Note: the PDK is modified. The flow below ran on ASAP7 with modified .lib files, in which the cells' delays, pin capacitances and power were randomly rescaled. The results are therefore not those of the original ASAP7. The other PDK files (.lef, .gds, wire RC) are unchanged.

`src/rtl/clk_div_pkg.sv`:
```
// Shared constants, types and helpers for the multi-channel integer clock divider.
package clk_div_pkg;

  localparam int unsigned CLK_DIV_MIN = 2;

  typedef enum logic {
    IDLE,
    RUN
  } ch_state_e;

  // Length of the high phase for a given ratio; ratios below the minimum behave as the minimum.
  function automatic logic [31:0] clk_div_high(input logic [31:0] ratio);
    logic [31:0] r;
    r = (ratio < 32'(CLK_DIV_MIN)) ? 32'(CLK_DIV_MIN) : ratio;
    return 32'(({1'b0, r} + 33'd1) >> 1);
  endfunction

endpackage

```
`src/rtl/clk_div_ch.sv`:
```
// One divider channel: period counter with a double-buffered ratio applied at period boundaries.
module clk_div_ch
  import clk_div_pkg::*;
#(
  parameter int DIVW    = 16,
  parameter int DEF_DIV = 2
) (
  input  logic            clk,
  input  logic            srst,
  input  logic            en,
  input  logic            load,
  input  logic [DIVW-1:0] ratio,
  input  logic            sync,
  output logic            out,
  output logic            tick,
  output logic            pend
);

  ch_state_e       state_reg, state_next;
  logic [DIVW-1:0] cnt_reg, cnt_next;
  logic [DIVW-1:0] act_reg, act_next;
  logic [DIVW-1:0] nxt_reg, nxt_next;
  logic            pend_reg, pend_next;
  logic            out_reg, out_next;
  logic            tick_reg, tick_next;

  logic [DIVW-1:0] eff;
  logic [DIVW-1:0] high;
  logic [DIVW-1:0] act_applied;
  logic            boundary;

  always_comb begin
    eff         = (act_reg == DIVW'(1)) ? DIVW'(CLK_DIV_MIN) : act_reg;
    high        = DIVW'(clk_div_high(32'(eff)));
    act_applied = pend_reg ? nxt_reg : act_reg;
    // An idle channel re-evaluates every cycle; a running one only on wrap or sync.
    boundary    = (state_reg == IDLE) || sync || (cnt_reg == eff - DIVW'(1));

    state_next = state_reg;
    cnt_next   = cnt_reg;
    act_next   = act_reg;
    nxt_next   = nxt_reg;
    pend_next  = pend_reg;
    out_next   = 1'b0;
    tick_next  = 1'b0;

    if (boundary) begin
      act_next  = act_applied;
      pend_next = 1'b0;
      cnt_next  = '0;
      if (en && (act_applied != '0)) begin
        state_next = RUN;
        out_next   = 1'b1;
        tick_next  = 1'b1;
      end else begin
        state_next = IDLE;
      end
    end else begin
      cnt_next = cnt_reg + DIVW'(1);
      out_next = (cnt_next < high);
    end

    // A load on a boundary edge is captured after the old pending value was consumed.
    if (load) begin
      nxt_next  = ratio;
      pend_next = 1'b1;
    end
  end

  always_ff @(posedge clk) begin
    if (srst) begin
      state_reg <= IDLE;
      cnt_reg   <= '0;
      act_reg   <= DIVW'(DEF_DIV);
      nxt_reg   <= '0;
      pend_reg  <= 1'b0;
      out_reg   <= 1'b0;
      tick_reg  <= 1'b0;
    end else begin
      state_reg <= state_next;
      cnt_reg   <= cnt_next;
      act_reg   <= act_next;
      nxt_reg   <= nxt_next;
      pend_reg  <= pend_next;
      out_reg   <= out_next;
      tick_reg  <= tick_next;
    end
  end

  assign out  = out_reg;
  assign tick = tick_reg;
  assign pend = pend_reg;

endmodule

```
`src/rtl/clk_div.sv`:
```
// Multi-channel programmable clock divider: NCH independent channels sharing a sync strobe.
module clk_div
  import clk_div_pkg::*;
#(
  parameter int NCH     = 4,
  parameter int DIVW    = 16,
  parameter int DEF_DIV = 2
) (
  input  logic                fsys,
  input  logic                clk_div_rst,
  input  logic [NCH-1:0]      clk_div_en,
  input  logic [NCH-1:0]      clk_div_load,
  input  logic [NCH*DIVW-1:0] clk_div_ratio,
  input  logic                clk_div_sync,
  output logic [NCH-1:0]      clk_div_out,
  output logic [NCH-1:0]      clk_div_tick,
  output logic [NCH-1:0]      clk_div_pend
);

  genvar gi;
  generate
    for (gi = 0; gi < NCH; gi++) begin : g_ch
      clk_div_ch #(
        .DIVW   (DIVW),
        .DEF_DIV(DEF_DIV)
      ) u_ch (
        .clk  (fsys),
        .srst (clk_div_rst),
        .en   (clk_div_en[gi]),
        .load (clk_div_load[gi]),
        .ratio(clk_div_ratio[gi*DIVW +: DIVW]),
        .sync (clk_div_sync),
        .out  (clk_div_out[gi]),
        .tick (clk_div_tick[gi]),
        .pend (clk_div_pend[gi])
      );
    end
  endgenerate

endmodule

```
`config.mk`:
```
export PLATFORM = asap7
export DESIGN_NAME = clk_div
export DESIGN_NICKNAME = d
export VERILOG_FILES = /design/src/rtl/clk_div_pkg.sv /design/src/rtl/clk_div_ch.sv /design/src/rtl/clk_div.sv
export SDC_FILE = /design/constraint.sdc
export NUM_CORES = 1
export LEC_CHECK = 0
export BC_NLDM_LIB_FILES = /design/modified/asap7sc7p5t_AO_RVT_FF_nldm_211120.lib /design/modified/asap7sc7p5t_INVBUF_RVT_FF_nldm_220122.lib /design/modified/asap7sc7p5t_OA_RVT_FF_nldm_211120.lib /design/modified/asap7sc7p5t_SIMPLE_RVT_FF_nldm_211120.lib /design/modified/asap7sc7p5t_SEQ_RVT_FF_nldm_220123.lib
export BUFFER_PORTS_ARGS = -buffer_cell BUFx2_ASAP7_75t_R
export CAP_MARGIN = 0
export CORE_AREA = 1.5 1.5 22 22.2
export CORNER = BC
export CTS_CLUSTER_DIAMETER = 40
export DETAILED_ROUTE_END_ITERATION = 7
export DIE_AREA = 0 0 23.5 23.7
export PLACE_DENSITY = 0.7
export SLEW_MARGIN = 25
export SYNTH_ARGS = -nofsm -noshare
export SYNTH_HDL_FRONTEND = slang
export SYNTH_SLANG_ARGS = --single-unit
```
`constraint.sdc`:
```
# times in ps, capacitances in fF
create_clock -name fsys -period 910 [get_ports fsys]
set_input_delay 182 -clock fsys [delete_from_list [all_inputs] [get_ports fsys]]
set_output_delay 182 -clock fsys [all_outputs]
set_load 1 [all_outputs]
```
`asap7_excerpts/config.mk`:
```
# Excerpt of asap7/config.mk
# A value set with ?= is a default, which the design's own settings replace.
export DONT_USE_CELLS          = *x1p*_ASAP7* *xp*_ASAP7*
export DONT_USE_CELLS          += SDF* ICG*
export IO_PLACER_H             ?= M4
export IO_PLACER_V             ?= M5
export PLACE_DENSITY ?= 0.60
export MIN_ROUTING_LAYER       ?= M2
export MIN_CLK_ROUTING_LAYER   ?= M4
export MAX_ROUTING_LAYER       ?= M7
```
`asap7_excerpts/tech.lef`:
```
# Excerpt of asap7/lef/asap7_tech_1x_201209.lef
LAYER M1
  TYPE ROUTING ;
  DIRECTION VERTICAL ;
  PITCH 0.036 ;
  WIDTH 0.018 ;
END M1
LAYER M2
  TYPE ROUTING ;
  DIRECTION HORIZONTAL ;
  WIDTH 0.018 ;
  PITCH 0.045 0.036 ;
END M2
LAYER M3
  TYPE ROUTING ;
  DIRECTION VERTICAL ;
  PITCH 0.036 ;
  WIDTH 0.018 ;
END M3
LAYER M4
  TYPE ROUTING ;
  DIRECTION HORIZONTAL ;
  PITCH 0.048 ;
  WIDTH 0.024 ;
END M4
LAYER M5
  TYPE ROUTING ;
  DIRECTION VERTICAL ;
  PITCH 0.048 ;
  WIDTH 0.024 ;
END M5
LAYER M6
  TYPE ROUTING ;
  DIRECTION HORIZONTAL ;
  PITCH 0.064 ;
  WIDTH 0.032 ;
END M6
LAYER M7
  TYPE ROUTING ;
  DIRECTION VERTICAL ;
  PITCH 0.064 ;
  WIDTH 0.032 ;
  TYPE ROUTING ;
  DIRECTION VERTICAL ;
END M7
# Excerpt of asap7/lef/asap7sc7p5t_28_R_1x_220121a.lef
SITE asap7sc7p5t
  CLASS CORE ;
  SIZE 0.054 BY 0.270 ;
END asap7sc7p5t
```
`asap7_excerpts/setRC.tcl`:
```
# Excerpt of asap7/setRC.tcl
# kohm/um and fF/um, for estimates until the routed wires are extracted.
set_layer_rc -layer M2 -resistance 4.62311E-02 -capacitance 1.84542E-01
set_layer_rc -layer M3 -resistance 3.63251E-02 -capacitance 1.53955E-01
set_layer_rc -layer M4 -resistance 2.03083E-02 -capacitance 1.89434E-01
set_layer_rc -layer M5 -resistance 1.93005E-02 -capacitance 1.71593E-01
set_layer_rc -layer M6 -resistance 1.18619E-02 -capacitance 1.76146E-01
set_layer_rc -layer M7 -resistance 1.25311E-02 -capacitance 1.47030E-01
set_wire_rc -signal -resistance 3.23151E-02 -capacitance 1.73323E-01
set_wire_rc -clock -resistance 5.13971E-02 -capacitance 1.44549E-01
```
`asap7_excerpts/modified/cells.lib`:
```
/* Modified .lib (not the original ASAP7 values) */
/* Excerpt of the modified library that the flow read. Cells: for some kinds of gate, the type with
   the most instances after synthesis of the first run. It also covers part of the worst setup path
   after synthesis of the first run. Some of that path's arcs have their delay table, with only the
   index points near the path's slews and loads. Of an arc's conditions, only those that set its
   delay on the path are kept. Further tables are examples, with their first few index points only.
   Units and nominal conditions, the same in each file, are given once. Everything else is left out.
   */
/* /design/modified/asap7sc7p5t_AO_RVT_FF_nldm_211120.lib (modified) */
library (asap7sc7p5t_AO_RVT_FF_nldm_211120) {
  delay_model : table_lookup;
  capacitive_load_unit (1,ff);
  leakage_power_unit : "1pW";
  time_unit : "1ps";
  voltage_unit : "1V";
  input_threshold_pct_fall : 50;
  input_threshold_pct_rise : 50;
  nom_voltage : 0.77;
  output_threshold_pct_fall : 50;
  output_threshold_pct_rise : 50;
  slew_lower_threshold_pct_fall : 10;
  slew_lower_threshold_pct_rise : 10;
  slew_upper_threshold_pct_fall : 90;
  slew_upper_threshold_pct_rise : 90;
  lu_table_template (delay_template_7x7_x1) {
    variable_1 : input_net_transition;
    variable_2 : total_output_net_capacitance;
  }
  cell (AO21x1_ASAP7_75t_R) {
    area : 0.08748;
    leakage_power () {
      value : 45.1083;
    }
    pin (Y) {
      direction : output;
      function : "(A1 * A2) + (B)";
      timing () {
        related_pin : "A1";
        timing_sense : positive_unate;
        timing_type : combinational;
        cell_rise (delay_template_7x7_x1) {
          index_1 ("5, 10, 20");
          index_2 ("0.72, 1.44, 2.88");
          values ( \
            "18.4582, 21.8634, 27.9626", \
            "19.7725, 23.1833, 29.2743", \
            "21.9486, 25.4217, 31.5776" \
          );
        }
      }
    }
    pin (A1) {
      direction : input;
      capacitance : 0.496006;
    }
    pin (A2) {
      direction : input;
      capacitance : 0.507338;
    }
    pin (B) {
      direction : input;
      capacitance : 0.50757;
    }
  }
}
/* /design/modified/asap7sc7p5t_INVBUF_RVT_FF_nldm_220122.lib (modified) */
library (asap7sc7p5t_INVBUF_RVT_FF_nldm_211120) {
  lu_table_template (delay_template_7x7_x1) {
    variable_1 : input_net_transition;
    variable_2 : total_output_net_capacitance;
  }
  cell (BUFx2_ASAP7_75t_R) {
    area : 0.0729;
    leakage_power () {
      value : 43.4893;
    }
    pin (Y) {
      direction : output;
      function : "A";
    }
    pin (A) {
      direction : input;
      capacitance : 0.588583;
    }
  }
  cell (BUFx3_ASAP7_75t_R) {
    area : 0.08748;
    pin (Y) {
      direction : output;
      function : "A";
      timing () {
        related_pin : "A";
        timing_sense : positive_unate;
        timing_type : combinational;
        cell_rise (delay_template_7x7_x1) {
          index_1 ("20, 40");
          index_2 ("2.88, 5.76, 11.52");
          values ( \
            "22.9185, 26.7167, 33.6126", \
            "27.6783, 31.5193, 38.5361" \
          );
        }
      }
    }
    pin (A) {
      direction : input;
      capacitance : 0.707383;
    }
  }
  cell (INVx1_ASAP7_75t_R) {
    area : 0.04374;
    leakage_power () {
      value : 23.8098;
    }
    pin (Y) {
      direction : output;
      function : "!A";
      timing () {
        related_pin : "A";
        timing_sense : negative_unate;
        timing_type : combinational;
        cell_rise (delay_template_7x7_x1) {
          index_1 ("5, 10, 20");
          index_2 ("0.72, 1.44, 2.88");
          values ( \
            "7.77357, 10.7294, 16.5173", \
            "9.98574, 13.2463, 19.0082", \
            "13.1164, 17.4474, 24.2722" \
          );
        }
      }
    }
    pin (A) {
      direction : input;
      capacitance : 0.50595;
    }
  }
}
/* /design/modified/asap7sc7p5t_OA_RVT_FF_nldm_211120.lib (modified) */
library (asap7sc7p5t_OA_RVT_FF_nldm_211120) {
  lu_table_template (delay_template_7x7_x1) {
    variable_1 : input_net_transition;
    variable_2 : total_output_net_capacitance;
  }
  power_lut_template (power_template_7x7_x1) {
    variable_1 : input_transition_time;
    variable_2 : total_output_net_capacitance;
  }
  cell (OA211x2_ASAP7_75t_R) {
    area : 0.11664;
    leakage_power () {
      value : 93.3895;
    }
    pin (Y) {
      direction : output;
      function : "(A1 * B * C) + (A2 * B * C)";
      timing () {
        related_pin : "B";
        timing_sense : positive_unate;
        timing_type : combinational;
        when : "(A1 * A2 * C)";
        cell_fall (delay_template_7x7_x1) {
          index_1 ("5, 10, 20");
          index_2 ("1.44, 2.88");
          values ( \
            "42.192, 46.9422", \
            "44.8049, 49.5497", \
            "49.9656, 54.7171" \
          );
        }
      }
      internal_power () {
        related_pin : "C";
        when : "(!A1 * A2 * B)";
        rise_power (power_template_7x7_x1) {
          index_1 ("5, 10, 20");
          index_2 ("1.44, 2.88");
          values ( \
            "0.181403, 0.186145", \
            "0.179721, 0.184303", \
            "0.177633, 0.181504" \
          );
        }
      }
    }
    pin (A1) {
      direction : input;
      capacitance : 0.595283;
    }
    pin (A2) {
      direction : input;
      capacitance : 0.627461;
    }
    pin (B) {
      direction : input;
      capacitance : 0.480719;
    }
    pin (C) {
      direction : input;
      capacitance : 0.491987;
    }
  }
}
/* /design/modified/asap7sc7p5t_SIMPLE_RVT_FF_nldm_211120.lib (modified) */
library (asap7sc7p5t_SIMPLE_RVT_FF_nldm_250407) {
  lu_table_template (delay_template_7x7) {
    variable_1 : input_net_transition;
    variable_2 : total_output_net_capacitance;
  }
  power_lut_template (power_template_7x7) {
    variable_1 : input_transition_time;
    variable_2 : total_output_net_capacitance;
  }
  cell (AND2x2_ASAP7_75t_R) {
    area : 0.08748;
    cell_leakage_power : 63.9726;
    leakage_power () {
      value : 63.9726;
    }
    pin (Y) {
      direction : output;
      function : "(A * B)";
    }
    pin (A) {
      direction : input;
      capacitance : 0.412835;
    }
    pin (B) {
      direction : input;
      capacitance : 0.421218;
    }
  }
  cell (AND5x2_ASAP7_75t_R) {
    area : 0.2916;
    pin (Y) {
      direction : output;
      function : "(A * B * C * D * E)";
      timing () {
        related_pin : "C";
        timing_sense : positive_unate;
        timing_type : combinational;
        cell_rise (delay_template_7x7) {
          index_1 ("10, 20");
          index_2 ("5.76, 11.52");
          values ( \
            "68.4527, 85.9545", \
            "71.7076, 89.2185" \
          );
        }
      }
    }
    pin (A) {
      direction : input;
      capacitance : 0.79324;
    }
    pin (B) {
      direction : input;
      capacitance : 0.758178;
    }
    pin (C) {
      direction : input;
      capacitance : 0.781385;
    }
    pin (D) {
      direction : input;
      capacitance : 0.757076;
    }
    pin (E) {
      direction : input;
      capacitance : 0.74852;
    }
  }
  cell (MAJx2_ASAP7_75t_R) {
    area : 0.13122;
    cell_leakage_power : 142.974;
    leakage_power () {
      value : 142.974;
    }
    pin (Y) {
      direction : output;
      function : "(A * B) + (A * C) + (B * C)";
      timing () {
        related_pin : "A";
        timing_sense : positive_unate;
        timing_type : combinational;
        cell_rise (delay_template_7x7) {
          index_1 ("5, 10, 20");
          index_2 ("1.44, 2.88, 5.76");
          values ( \
            "22.9417, 26.4911, 32.5631", \
            "24.9356, 28.4796, 34.5367", \
            "28.8799, 32.4132, 38.4563" \
          );
        }
      }
    }
    pin (A) {
      direction : input;
      capacitance : 0.653488;
    }
    pin (B) {
      direction : input;
      capacitance : 1.23819;
    }
    pin (C) {
      direction : input;
      capacitance : 1.06629;
    }
  }
  cell (NAND2x1_ASAP7_75t_R) {
    area : 0.08748;
    cell_leakage_power : 63.5298;
    leakage_power () {
      value : 63.5298;
    }
    pin (Y) {
      direction : output;
      function : "(!A) + (!B)";
      timing () {
        related_pin : "B";
        timing_sense : negative_unate;
        timing_type : combinational;
        cell_fall (delay_template_7x7) {
          index_1 ("20, 40");
          index_2 ("0.72, 1.44, 2.88");
          values ( \
            "8.9565, 11.8508, 16.4503", \
            "10.7265, 14.6107, 20.6947" \
          );
        }
      }
    }
    pin (A) {
      direction : input;
      capacitance : 1.0574;
    }
    pin (B) {
      direction : input;
      capacitance : 1.05894;
    }
  }
  cell (NOR2x1_ASAP7_75t_R) {
    area : 0.08748;
    cell_leakage_power : 31.6523;
    leakage_power () {
      value : 31.6523;
    }
    pin (Y) {
      direction : output;
      function : "(!A * !B)";
      timing () {
        related_pin : "A";
        timing_sense : negative_unate;
        timing_type : combinational;
        cell_rise (delay_template_7x7) {
          index_1 ("5, 10, 20");
          index_2 ("0.72, 1.44");
          values ( \
            "7.61952, 9.74092", \
            "8.98815, 11.1773", \
            "10.7514, 13.3614" \
          );
        }
      }
    }
    pin (A) {
      direction : input;
      capacitance : 0.860658;
    }
    pin (B) {
      direction : input;
      capacitance : 0.87231;
    }
  }
  cell (OR3x1_ASAP7_75t_R) {
    area : 0.08748;
    cell_leakage_power : 42.2279;
    leakage_power () {
      value : 42.2279;
    }
    pin (Y) {
      direction : output;
      function : "(A) + (B) + (C)";
    }
    pin (A) {
      direction : input;
      capacitance : 0.483734;
    }
    pin (B) {
      direction : input;
      capacitance : 0.453758;
    }
    pin (C) {
      direction : input;
      capacitance : 0.478238;
    }
  }
  cell (OR4x1_ASAP7_75t_R) {
    area : 0.10206;
    pin (Y) {
      direction : output;
      function : "(A) + (B) + (C) + (D)";
      timing () {
        related_pin : "C";
        timing_sense : positive_unate;
        timing_type : combinational;
        cell_fall (delay_template_7x7) {
          index_1 ("5, 10, 20, 40");
          index_2 ("0.72, 1.44, 2.88");
          values ( \
            "34.015, 37.935, 44.333", \
            "35.23, 39.132, 45.5372", \
            "37.6331, 41.5302, 47.9358", \
            "41.6794, 45.7237, 52.2096" \
          );
        }
      }
    }
    pin (A) {
      direction : input;
      capacitance : 0.486128;
    }
    pin (B) {
      direction : input;
      capacitance : 0.454097;
    }
    pin (C) {
      direction : input;
      capacitance : 0.453127;
    }
    pin (D) {
      direction : input;
      capacitance : 0.466528;
    }
  }
  cell (XNOR2x2_ASAP7_75t_R) {
    area : 0.16038;
    cell_leakage_power : 91.0754;
    leakage_power () {
      value : 91.0754;
    }
    pin (Y) {
      direction : output;
      function : "(A * B) + (!A * !B)";
      timing () {
        related_pin : "B";
        timing_sense : negative_unate;
        timing_type : combinational;
        when : "!A";
        cell_fall (delay_template_7x7) {
          index_1 ("20, 40");
          index_2 ("1.44, 2.88");
          values ( \
            "52.8505, 57.7991", \
            "57.8984, 62.8016" \
          );
        }
      }
      internal_power () {
        related_pin : "B";
        rise_power (power_template_7x7) {
          index_1 ("5, 10, 20");
          index_2 ("1.44, 2.88, 5.76");
          values ( \
            "0.98657, 1.00214, 1.01535", \
            "0.977145, 0.991783, 1.0058", \
            "0.971432, 0.986362, 1.00051" \
          );
        }
      }
    }
    pin (A) {
      direction : input;
      capacitance : 1.23375;
    }
    pin (B) {
      direction : input;
      capacitance : 1.15635;
    }
  }
}
/* /design/modified/asap7sc7p5t_SEQ_RVT_FF_nldm_220123.lib (modified) */
library (asap7sc7p5t_SEQ_RVT_FF_nldm_220123) {
  lu_table_template (delay_template_7x7) {
    variable_1 : input_net_transition;
    variable_2 : total_output_net_capacitance;
  }
  power_lut_template (passive_power_template_7x1) {
    variable_1 : input_transition_time;
  }
  cell (DFFHQNx1_ASAP7_75t_R) {
    area : 0.2916;
    leakage_power () {
      value : 165.768;
    }
    pin (QN) {
      direction : output;
      function : "IQN";
      timing () {
        related_pin : "CLK";
        timing_sense : non_unate;
        timing_type : rising_edge;
        cell_rise (delay_template_7x7) {
          index_1 ("5, 10, 20");
          index_2 ("0.72, 1.44");
          values ( \
            "53.6703, 58.9671", \
            "56.1712, 61.4047", \
            "60.2478, 65.5478" \
          );
        }
      }
    }
    pin (CLK) {
      direction : input;
      capacitance : 0.52723;
      internal_power () {
        when : "(!D * !QN)";
        fall_power (passive_power_template_7x1) {
          index_1 ("5, 10, 20");
          values ( \
            "0.562052, 0.557515, 0.553478" \
          );
        }
      }
    }
    pin (D) {
      direction : input;
      capacitance : 0.627563;
    }
    ff (IQN,IQNN) {
      clocked_on : "CLK";
      next_state : "!D";
    }
  }
}
```
# results with the modified .lib
## Cells and area after synthesis of the first run, for the excerpt's cell types

Instances and area:

| cell | count | total area (um^2) |
|---|---|---|
| DFFHQNx1 | 208 | 60.653 |
| NAND2x1 | 183 | 16.009 |
| OA211x2 | 144 | 16.796 |
| BUFx2 | 124 | 9.040 |
| INVx1 | 123 | 5.380 |
| XNOR2x2 | 101 | 16.198 |
| AND2x2 | 81 | 7.086 |
| AO21x1 | 67 | 5.861 |
| OR3x1 | 64 | 5.599 |
| NOR2x1 | 57 | 4.986 |
| OR4x1 | 29 | 2.960 |
| MAJx2 | 13 | 1.706 |
| BUFx3 | 12 | 1.050 |
| AND5x2 | 5 | 1.458 |
| other types (31) | 458 | 55.973 |
| all cells | 1669 | 210.754 |

## Cell delays on the worst setup path before layout of the first run

OpenSTA, ideal clock, no wires.

| start of the path | value |
|---|---|
| path type | reg-to-reg |
| launch clock arrival | 0.0 ps |

Arcs:

| cell | arc | edges | slew at the input (ps) | fanout | load (fF) | cell delay (ps) | arrival at the output (ps) |
|---|---|---|---|---|---|---|---|
| DFFHQNx1 | CLK -> QN | rise -> rise | 0.0 | 2 | 1.08 | 53.9 | 53.9 |
| BUFx3 | A -> Y | rise -> rise | 23.9 | 10 | 5.81 | 27.7 | 81.6 |
| AND5x2 | C -> Y | rise -> rise | 19.7 | 6 | 3.97 | 66.2 | 147.8 |
| AND4x1 | D -> Y | rise -> rise | 38.1 | 4 | 3.42 | 65.5 | 213.3 |
| AND3x1 | C -> Y | rise -> rise | 51.0 | 1 | 1.16 | 44.6 | 257.9 |
| XNOR2x2 | B -> Y | rise -> fall | 23.8 | 1 | 0.45 | 50.4 | 308.3 |
| OR4x1 | C -> Y | fall -> fall | 11.8 | 1 | 1.19 | 38.2 | 346.5 |
| OAI21x1 | A2 -> Y | fall -> rise | 16.8 | 6 | 3.83 | 30.5 | 377.0 |
| AND2x2 | B -> Y | rise -> rise | 48.7 | 2 | 2.17 | 47.3 | 424.2 |
| BUFx4f | A -> Y | rise -> rise | 22.4 | 10 | 8.42 | 27.7 | 451.9 |
| NAND2x1 | B -> Y | rise -> fall | 21.0 | 1 | 0.47 | 8.0 | 460.0 |
| OA211x2 | B -> Y | fall -> fall | 10.5 | 1 | 0.63 | 42.4 | 502.4 |

| end of the path | value |
|---|---|
| data arrival time | 502.4 ps |
| required time | 890.9 ps |
| slack | 388.5 ps |

# results with the modified .lib
==> results of run 1 <==
## Yosys cell counts, types with 5 or more instances
cell type    n  area share
XOR2x2      70       0.053
OAI22x1      6      0.0042
AND5x1      37       0.020
AOI211x1     9      0.0075
AO22x1       5      0.0031
AOI21x1     19       0.011
NOR2x1      57       0.024
NAND2x1    183       0.076
OR5x1       20       0.011
AO221x1     11      0.0076
INVx1      123       0.026
OA21x2      44       0.021
AO21x1      67       0.028
NOR3x1       7      0.0053
MAJx2       13      0.0081
BUFx3       12      0.0050
OR3x1       64       0.027
AND5x2       5      0.0069
XNOR2x2    101       0.077
AND2x2      81       0.034
OA211x2    144       0.080
AO32x1       9      0.0050
DFFHQNx1   208        0.29
BUFx2      124       0.043
AND3x1      52       0.022
OR4x1       29       0.014
OR2x2       35       0.015
OAI21x1     42       0.023
AND4x1      52       0.025
## layout by cell type, fill, tap and decap left out, types with 5 or more instances in the layout
cell	netlist	routed
BUFx8	0	23
AND3x1	52	52
AO21x1	67	67
NOR3x1	7	7
INVx3	0	5
OAI22x1	6	6
OR3x1	64	64
BUFx2	124	86
OR4x1	29	29
DFFHQNx1	208	208
MAJx2	13	13
XNOR2x2	101	101
AND4x1	52	52
NAND2x1	183	183
AO221x1	11	11
OAI21x1	42	42
BUFx4f	4	8
AOI21x1	19	19
INVx1	123	128
XOR2x2	70	70
OR5x1	20	20
NOR2x1	57	57
AND5x1	37	37
AO22x1	5	5
AND2x2	81	81
OA21x2	44	44
AOI211x1	9	9
AO32x1	9	9
OA211x2	144	144
AND5x2	5	5
OR2x2	35	35
## power by group
group	leakage [µW]	switching [µW]	internal [µW]
clock network	0.00263	133	152
registers	0.0370	32.2	280
logic	0.0742	67.8	86.4
## layout make-up
type,count,area (µm²),area share
inverters,123,5.41,0.0250
flip-flops and latches,208,60.7,0.280
repair buffers,91,6.77,0.0313
well taps,152,4.43,0.0205
clock buffers,34,5.26,0.0243
multi-input cells,1191,133,0.614
clock inverters,13,1.11,0.00512
## worst max-delay path: cells and delay by family, from the launching register on
family / cells / cell delay (ps)
and+or+nand+nor: 4 / 282
DFF: 1 / 108
xor gates and xnor gates: 1 / 53
AOI/OAI and AO/OA: 4 / 154
## per-stage QoR
| stage | setup WS [ps] | std cells |
|---|---|---|
| floorplan | 389 | 1669 |
| global placement | 300 | 1765 |
| detailed placement | 295 | 1765 |
| CTS | 297 | 1812 |
| global route | 271 | 1812 |
| finish | 290 | 1812 |
## metal layers
metal | vias up | track usage | wire, µm
M1 | 5806 | - | -
M7 | - | 0 | 0
M3 | 700 | 0.177 | 2000
M5 | 0 | 0.0180 | 123
M4 | 104 | 0.0203 | 317
M6 | 0 | 0 | 0
M2 | 7917 | 0.201 | 1630
## logic make-up after synthesis
group / after synthesis / share of synthesized area
AND/OR/NAND/NOR: 628 / 0.283
AO/OA/AOI/OAI: 378 / 0.208
buffers and inverters: 270 / 0.0821
flip-flops: 208 / 0.288
XOR/XNOR: 172 / 0.131
adder cells (fa/ha/maj): 13 / 0.00809
## worst min-delay path by stage
| stage | start | end | slack (ps) | cells past startpoint |
|---|---|---|---|---|
| after floorplan | g_ch[0].u_ch.nxt_reg[1] | g_ch[0].u_ch.act_reg[1] | 75 | 2 |
| after global placement | g_ch[0].u_ch.nxt_reg[1] | g_ch[0].u_ch.act_reg[1] | 78 | 2 |
| after detailed placement | g_ch[0].u_ch.nxt_reg[1] | g_ch[0].u_ch.act_reg[1] | 79 | 2 |
| after CTS | g_ch[0].u_ch.nxt_reg[1] | g_ch[0].u_ch.act_reg[1] | 77 | 2 |
| after global routing | g_ch[0].u_ch.nxt_reg[1] | g_ch[0].u_ch.act_reg[1] | 80 | 2 |
| final | g_ch[1].u_ch.nxt_reg[1] | g_ch[1].u_ch.act_reg[1] | 77 | 2 |
==> summary.txt, run 1 <==
Yosys
  • Main synth FF type: DFFHQNx1
  • Syn_nets: 1744
  • Ys async rst share: 0
  • Yosys warns: 1
  • Mean post-synth cell area: 0.126 µm²
  • Yosys cell types: 45
  • Register area share after synthesis: 0.288
  • Cells after synthesis: 1669
  • FF+latch count, synth: 208
  • Post-Synthesis Cell Area: 211 µm²

Clock network
  • CTS tree: built
  • # Post-CTS Setup Buffers: 0
  • Clock Sinks: 208
  • Cts bufs inserted: 26
  • CTS Buffer Depth: 3
  • Clock tree root buffer cell: BUFx4
  • H-tree depth: 1
  • Post-CTS sizing: 0
  • Cts hold-fix bufs: 0
  • Clock slew seen by the registers of the worst setup and hold paths: 16 ps
  • Clock latency on the worst-skew pair: 103 ps

Floorplanning
  • Core box area: 420 µm²
  • Num rows: 76
  • Top Ports: 87
  • Effective utilization at floorplan: 0.502
  • Die area: 557 µm²
  • Die Y: 23.7 µm
  • Die width: 23.5 µm

Route
  • Post-DR vias/cell: 8.02
  • DR WL/cell: around 2.2 µm
  • Vias: 14500
  • Drt first-iter violations: 448
  • Total Routed Length: 4080 µm
  • Drc violations: 0
  • 1st-pass router iterations: 4
  • DRT antenna net count: 0

Timing
  • Hold Vio Cnt, Final: 0
  • RSZ-0062 raised after global routing: no
  • Min cycle time layout: between 600 and 700 ps
  • WHS: between 70 and 80 ps
  • Worst-Margin Slew: 186 ps
  • Max-Slew Margin vs Limit: 0.420
  • Final Skew: 7.65 ps
  • Setup violators final: 0
  • Max Clock Freq: 1610 MHz
  • Period utilization: 0.681
  • Max Slew Vio Count: 0
  • Sum Neg Setup Slack: 0 ps

Critical path
  • Worst Setup Start Kind: register
  • Worst r2r src: g_ch[2].u_ch.act_reg[0]
  • CP Cell Sequence: AND4x1, AND5x1, XNOR2x2, OA21x2, AO21x1, OA31x2, NOR2x1, NAND2x1, OA211x2
  • FF-to-FF path depth: 9
  • CP Capture Type: register
  • CP arrival: 706 ps
  • Worst Setup EP: g_ch[2].u_ch.act_reg[8]
  • Critical path type: register to register
  • Slowest CP cell: AND4x1
  • Critical path fanouts, max: 16
  • Required time worst endpoint: 996 ps
  • Worst R2R Setup Slack: 290 ps
  • CP peak stage delay: 113 ps
  • Crit path from: g_ch[2].u_ch.act_reg[0]
  • Capturing point of the worst reg2reg path: g_ch[2].u_ch.act_reg[8]

Placed design
  • Hpwl dp: 3060 µm
  • # port buffers: 86
  • GP Congestion: approximately 0.58
  • Placed Instance Area: 210 µm²

Global route
  • Number of global-route vias before repair: ~13000
  • Pin count of the biggest net entering global routing: 77
  • First-pass GRT wire length: approximately 6600 µm
  • Grt total ovfl: 0
  • Gr usage total: 0.0859

Cells and area
  • Post-route cell area: about 220 µm²
  • Post-Route Utilization: 0.515
  • Fraction of layout cells with a size suffix above 1: 0.388
  • Final-stage net count: ~1700
  • Fill cells: 2096
  • Area grow syn2layout: 2.69%
  • Diode count: 0

Power
  • Power, Total: 751 µW
  • Leakage: around 0.11 µW
  • Power Dens Cells: 3470 nW/µm²
  • Peak supply drop: around 1.4 mV

Flow run
  • Max-Cap Viols: 0

Outcome
  • Status: finished, final reports clean

Worst hold path
  • Hold Crit Class: register to register
No activity file was read; power rests on OpenSTA's default activity.
==> inputs of run 2 (changes only) <==
--- a/config.mk
+++ b/config.mk
@@ -5,15 +5,16 @@
 export SDC_FILE = /design/constraint.sdc
 export NUM_CORES = 1
 export LEC_CHECK = 0
+export ABC_AREA = 1
 export BC_NLDM_LIB_FILES = /design/modified/asap7sc7p5t_AO_RVT_FF_nldm_211120.lib /design/modified/asap7sc7p5t_INVBUF_RVT_FF_nldm_220122.lib /design/modified/asap7sc7p5t_OA_RVT_FF_nldm_211120.lib /design/modified/asap7sc7p5t_SIMPLE_RVT_FF_nldm_211120.lib /design/modified/asap7sc7p5t_SEQ_RVT_FF_nldm_220123.lib
 export BUFFER_PORTS_ARGS = -buffer_cell BUFx2_ASAP7_75t_R
 export CAP_MARGIN = 0
-export CORE_AREA = 1.5 1.5 22 22.2
+export CORE_AREA = 1.5 1.5 24 24.2
 export CORNER = BC
 export CTS_CLUSTER_DIAMETER = 40
 export DETAILED_ROUTE_END_ITERATION = 7
-export DIE_AREA = 0 0 23.5 23.7
-export PLACE_DENSITY = 0.7
+export DIE_AREA = 0 0 25.5 25.7
+export PLACE_DENSITY = 0.72
 export SLEW_MARGIN = 25
 export SYNTH_ARGS = -nofsm -noshare
 export SYNTH_HDL_FRONTEND = slang
==> constraint.sdc (replaced) <==
# times in ps, capacitances in fF
create_clock -name fsys -period 550 [get_ports fsys]
set_input_delay 110 -clock fsys [delete_from_list [all_inputs] [get_ports fsys]]
set_output_delay 110 -clock fsys [all_outputs]
set_load 1 [all_outputs]
# results with the modified .lib
==> summary.txt, run 2 <==
Critical path
  • Critical path fanouts, max: 18 (+2)
  • CP Capture Type: register
  • CP arrival: 521 ps (-185 ps)
  • Worst Setup Start Kind: register
  • Critical path type: register to register
  • Required time worst endpoint: 614 ps (-383 ps)

Yosys
  • FF+latch count, synth: 208 (unchanged)
  • Main synth FF type: DFFHQNx1
  • Dominant cell type by area after synthesis: NOR2x1
  • Syn_nets: 2358 (+35%)
  • Ys async rst share: 0 (unchanged)
  • Yosys warns: 1 (unchanged)
  • Yosys top cell area share: 0.269 (-0.0184)
  • Cells after synthesis: 2283 (+37%)
  • Synth top area cells: NOR2x1 (27%), DFFHQNx1 (24%), NAND2x1 (8.7%)
  • Register area share after synthesis: 0.239 (-0.0490)
  • Count leader, synth: NOR2x1
  • Yosys cell types: 39 (-13%)
  • Post-synth top cells: NOR2x1 (782), INVx1 (344), NAND2x1 (253), DFFHQNx1 (208), NOR3x1 (121)
  • Mean post-synth cell area: 0.111 µm² (-12%)
  • Post-Synthesis Cell Area: 254 µm² (+21%)

Timing
  • Max Slew Vio Count: 0 (unchanged)
  • Min cycle time layout: 457 ps (-162 ps)
  • WHS: 44.5 ps (-32.1 ps)
  • Max Clock Freq: 2190 MHz (+35%)
  • Max-Slew Margin vs Limit: 0.377 (-0.0427)
  • Period utilization: 0.832 (+0.151)
  • Sum Neg Setup Slack: 0 ps (unchanged)
  • RSZ-0062 raised after global routing: no
  • Worst-Margin Slew: 199 ps (+13.7 ps)
  • Hold Vio Cnt, Final: 0 (unchanged)
  • Setup violators final: 0 (unchanged)
  • Final Skew: 6.51 ps (-1.14 ps)

Route
  • DRT antenna net count: 0 (unchanged)
  • M4 WL: 261 µm (-18%)
  • Drc violations: 0 (unchanged)
  • M3 wire length: 2270 µm (+13%)
  • Top routing layer in use: M5
  • Vias: 16400 (+13%)
  • Total Routed Length: 4410 µm (+8.3%)
  • Post-DR vias/cell: 6.60 (-18%)
  • 1st-pass router iterations: 4 (unchanged)
  • Drt first-iter violations: 284 (-37%)
  • WL M2: 1790 µm (+9.7%)
  • DR WL/cell: 1.78 µm (-21%)

Global route
  • Gr usage total: 0.0816 (-0.00435)
  • Pin count of the biggest net entering global routing: 38 (-51%)
  • Grt total ovfl: 0 (unchanged)
  • Number of global-route vias before repair: 15700 (+18%)
  • First-pass GRT wire length: 7310 µm (+12%)

Clock network
  • Cts hold-fix bufs: 0 (unchanged)
  • CTS Buffer Depth: 3 (unchanged)
  • H-tree depth: 1 (unchanged)
  • Cts bufs inserted: 14 (-46%)
  • # Post-CTS Setup Buffers: 0 (unchanged)
  • Clock Sinks: 208 (unchanged)
  • CTS tree: built
  • Clock latency on the worst-skew pair: 85 ps (-18 ps)
  • Clock slew seen by the registers of the worst setup and hold paths: 17 ps (about the same)
  • Clock tree root buffer cell: BUFx8
  • Post-CTS sizing: 0 (unchanged)

Cells and area
  • Fill cells: 2642 (+26%)
  • Final-stage net count: 2383 (+39%)
  • Fraction of layout cells with a size suffix above 1: 0.165 (-0.223)
  • Most common cell after layout, fill and taps aside: NOR2x1
  • Post-Route Utilization: 0.524 (+0.00907)
  • Commonest cells after routing, fill and taps aside: NOR2x1 (782), INVx1 (345), NAND2x1 (253)
  • Seq. cell area: 60.7 µm² (about the same)
  • Area grow syn2layout: 3.94%
  • Diode count: 0 (unchanged)
  • Multi-input gate area: 169 µm² (+27%)

Floorplanning
  • Die width: 25.5 µm (+8.5%)
  • Num rows: 83 (+9.2%)
  • Die Y: 25.7 µm (+8.4%)
  • Effective utilization at floorplan: 0.505 (+0.00268)
  • Top Ports: 87 (unchanged)
  • Core box area: 503 µm² (+20%)
  • Die area: 655 µm² (+18%)

Placed design
  • GP Congestion: 0.562 (-3.7%)
  • Hpwl dp: 3610 µm (+18%)
  • # port buffers: 86 (unchanged)

Flow run
  • Max-Cap Viols: 0 (unchanged)

Power
  • Peak supply drop: 2.51 mV (+80%)
  • Leakage: 0.125 µW (+9.4%)
  • Power Dens Cells: 4980 nW/µm² (+43%)

Outcome
  • Status: finished, final reports clean

Worst hold path
  • Hold Crit Class: input pin to register
==> run 2: metal layers <==
metal  GRT usage  vias up
M1             -     7051
M2         0.187     8718
M3         0.178      524
M4        0.0144       76
M5        0.0134        0
M6             0        0
M7             0        -
==> run 2: power breakdown <==
group	switching (µW)	leakage (µW)	total (µW)	internal (µW)
combinational	206	0.0847	337	131
sequential	37.2	0.0371	500	463
clock	224	0.00276	476	252
==> run 2: logic make-up (layout without fill, tap and decap cells) <==
group | after synthesis | count (layout) | synth area share
and+or+nand+nor | 1257 | 1257 | 0.489
buffers and inverters | 455 | 488 | 0.0972
AOI/OAI and AO/OA | 299 | 299 | 0.135
DFF | 208 | 208 | 0.239
xor gates and xnor gates | 61 | 61 | 0.0385
adders and majority gates | 3 | 3 | 0.00155
==> run 2: worst paths after layout <==
kind | from | endpoint | slack [ps] | cells past startpoint
worst min register to register | g_ch[1].u_ch.act_reg[15] | g_ch[1].u_ch.act_reg[15] | 73 | 1
worst max-delay path | g_ch[1].u_ch.act_reg[0] | g_ch[1].u_ch.act_reg[11] | 93 | 12
worst min-delay path | clk_div_ratio[20] | g_ch[1].u_ch.nxt_reg[4] | 45 | 2
worst max register to register | g_ch[1].u_ch.act_reg[0] | g_ch[1].u_ch.act_reg[11] | 93 | 12
==> run 2: cell type report <==
cell class | count | area share
Timing Repair Buffer | 97 | 0.0276
Multi-Input combinational cell | 1620 | 0.639
Sequential cell | 208 | 0.230
Tap cell | 166 | 0.0183
Inverter | 367 | 0.0626
Clock inverter | 8 | 0.00503
Clock buffer | 16 | 0.0178
==> run 2: per-stage QoR <==
stage          area [µm²]  worst slack [ps]  power (µW)  std cells
6_report              264              92.5        1310       2482
5_1_grt               264              71.9        1360       2482
4_1_cts               264              92.1        1320       2482
3_5_place_dp          258              96.8         853       2458
3_3_place_gp          258               106         850       2458
2_1_floorplan         254               159         818       2283
==> run 2: critical path, cell delays in order, from the launching register on <==
cell	delay [ps]
DFFHQNx1	89
NAND2x2	41
NOR2x2	29
INVx3	22
NOR3x2	14
XOR2x2	53
NOR2x1	11
NAND2x1	12
NOR3x1	14
NAND2x2	24
NAND3x2	41
BUFx3	52
OAI22x1	26
==> inputs of run 3 (changes only) <==
--- a/config.mk
+++ b/config.mk
@@ -14,7 +14,7 @@
 export CTS_CLUSTER_DIAMETER = 40
 export DETAILED_ROUTE_END_ITERATION = 7
 export DIE_AREA = 0 0 25.5 25.7
-export PLACE_DENSITY = 0.72
+export PLACE_DENSITY = 0.69
 export SLEW_MARGIN = 25
 export SYNTH_ARGS = -nofsm -noshare
 export SYNTH_HDL_FRONTEND = slang
==> constraint.sdc (replaced) <==
# times in ps, capacitances in fF
create_clock -name fsys -period 440 [get_ports fsys]
set_input_delay 88 -clock fsys [delete_from_list [all_inputs] [get_ports fsys]]
set_output_delay 88 -clock fsys [all_outputs]
set_load 1 [all_outputs]
# results with the modified .lib
==> summary.txt, run 3 (same netlist as run 2, synthesis figures left out) <==
Outcome
  • Status: finished, final reports clean

Timing
  • Hold Vio Cnt, Final: 0 (unchanged)
  • RSZ-0062 raised after global routing: no
  • Min cycle time layout: 418 ps (-39.2 ps)
  • Sum Neg Setup Slack: 0 ps (unchanged)
  • Period utilization: 0.951 (+0.119)
  • Worst-Margin Slew: 149 ps (-50.1 ps)
  • Max Clock Freq: 2390 MHz (+9.4%)
  • Max-Slew Margin vs Limit: 0.534 (+0.157)
  • WHS: 21.1 ps (-23.5 ps)
  • Setup violators final: 0 (unchanged)
  • Max Slew Vio Count: 0 (unchanged)
  • Final Skew: 7.93 ps (+1.42 ps)

Clock network
  • Clock latency on the worst-skew pair: 86 ps (about the same)
  • Clock slew seen by the registers of the worst setup and hold paths: 18 ps (about the same)
  • Cts bufs inserted: 14 (unchanged)
  • Clock Sinks: 208 (unchanged)
  • Clock tree root buffer cell: BUFx8
  • CTS Buffer Depth: 3 (unchanged)
  • Post-CTS sizing: 0 (unchanged)
  • CTS tree: built
  • # Post-CTS Setup Buffers: 0 (unchanged)
  • Cts hold-fix bufs: 0 (unchanged)
  • H-tree depth: 1 (unchanged)

Critical path
  • CP arrival: 486 ps (-35 ps)
  • Worst Setup Start Kind: register
  • Slowest CP cell: DFFHQNx2
  • Critical path type: register to register
  • CP peak stage delay: 84 ps (-4 ps)
  • Worst path most repeated cell: NOR2x1
  • CP Cell Sequence: NAND2x1, NOR2x2, NAND2x2, NOR3x2, NOR2x1, NOR2x1, NOR2x1, INVx1, NAND2x1, NOR2x1, NAND2x2, NAND2x2, INVx5, AND3x1
  • Critical path fanouts, max: 34 (+16)
  • CP Capture Type: register
  • CP Buf/Inv Count: 2 (unchanged)
  • Required time worst endpoint: 508 ps (-105 ps)
  • CP top delay family: simple AND/OR/NAND/NOR gates

Route
  • WL M2: 1840 µm (+2.8%)
  • Total Routed Length: 4470 µm (+1.2%)
  • Vias: 16500 (+1.1%)
  • Drc violations: 0 (unchanged)
  • M4 WL: 228 µm (-13%)
  • 1st-pass router iterations: 4 (unchanged)
  • Drt first-iter violations: 206 (-27%)
  • DRT antenna net count: 0 (unchanged)
  • Post-DR vias/cell: 6.57 (-0.38%)
  • M3 wire length: 2310 µm (+1.7%)
  • DR WL/cell: 1.77 µm (-0.27%)

Cells and area
  • Post-route insts no fill: 2518 (+1.5%)
  • Area grow syn2layout: 4.95%
  • Commonest cells after routing, fill and taps aside: NOR2x1 (782), INVx1 (345), NAND2x1 (253)
  • Most common cell after layout, fill and taps aside: NOR2x1
  • Diode count: 0 (unchanged)
  • Final-stage net count: 2421 (+1.6%)
  • Fraction of layout cells with a size suffix above 1: 0.179 (+0.0132)

Floorplanning
  • Top Ports: 87 (unchanged)
  • Effective utilization at floorplan: 0.505 (unchanged)
  • Die area: 655 µm² (unchanged)
  • Core box area: 503 µm² (unchanged)
  • Die Y: 25.7 µm (unchanged)
  • Die width: 25.5 µm (unchanged)
  • Num rows: 83 (unchanged)

Worst hold path
  • Hold Crit Class: input pin to register

Power
  • Power, Total: 1640 µW (+25%)
  • Clock Power Share: 0.357 (-0.006)
  • Peak supply drop: 3.98 mV (+58%)
  • Switching share of power: 0.349 (-0.00660)
  • Switching power: 574 µW (+23%)
  • Cell-internal power: 1070 µW (+26%)
  • Flop pwr share: 0.373 (-0.008)
  • Leakage: 0.127 µW (+1.8%)
  • Power Dens Cells: 6170 nW/µm² (+24%)
  • Combinational share of power: 0.270 (+0.013)

Global route
  • Pin count of the biggest net entering global routing: 39 (+2.6%)
  • Number of global-route vias before repair: 16100 (+2.6%)
  • Grt total ovfl: 0 (unchanged)
  • Gr usage total: 0.0819 (+0.000339)
  • First-pass GRT wire length: 7370 µm (+0.77%)

Placed design
  • Hpwl dp: 3680 µm (+1.7%)
  • GP Congestion: 0.566 (+0.87%)
  • # placed instances: 2496 (+1.5%)
  • # port buffers: 86 (unchanged)

Flow run
  • Max-Cap Viols: 0 (unchanged)
[run 3: cell type report]
class / count / area [µm²]
Fill cell: 2697 / 237
Multi-Input combinational cell: 1620 / 169
Sequential cell: 208 / 60.7
Inverter: 367 / 16.5
Timing Repair Buffer: 135 / 10.7
Clock buffer: 18 / 4.93
Tap cell: 166 / 4.84
Clock inverter: 4 / 0.248
[run 3: stage by stage]
step / setup WS (ps) / area (µm²) / util
after floorplan: 48.6 / 254 / -
after global placement: 20.0 / 261 / 0.519
after detailed placement: 17.1 / 261 / 0.519
after CTS: 14.3 / 267 / 0.529
after global routing: 0.612 / 267 / 0.529
final: 21.7 / 267 / 0.529
[run 3: power groups by stage]
stage          logic (µW)  clock network [µW]  registers [µW]
2_1_floorplan         401                   0             622
3_3_place_gp          442                   0             632
3_5_place_dp          446                   0             632
4_1_cts               447                 594             613
5_1_grt               472                 611             615
6_report              445                 586             613
[run 3: final timing paths]
| path | slack, ps | start | cells after the start | end |
|---|---|---|---|---|
| setup / recovery | 22 | g_ch[2].u_ch.act_reg[2] | 14 | g_ch[2].u_ch.cnt_reg[1] |
| hold / removal | 21 | clk_div_ratio[33] | 2 | g_ch[2].u_ch.nxt_reg[1] |
| setup reg to reg | 22 | g_ch[2].u_ch.act_reg[2] | 14 | g_ch[2].u_ch.cnt_reg[1] |
| hold reg to reg | 75 | g_ch[2].u_ch.act_reg[9] | 1 | g_ch[2].u_ch.act_reg[9] |
[run 3: layer usage]
layer  vias to the layer above  part of all wire  global-route usage
M5                           0             0.019              0.0124
M1                        7126                 -                   -
M3                         488              0.52               0.180
M6                           0                 0                   0
M2                        8849              0.41               0.189
M4                          81             0.051              0.0116
M7                           -                 0                   0
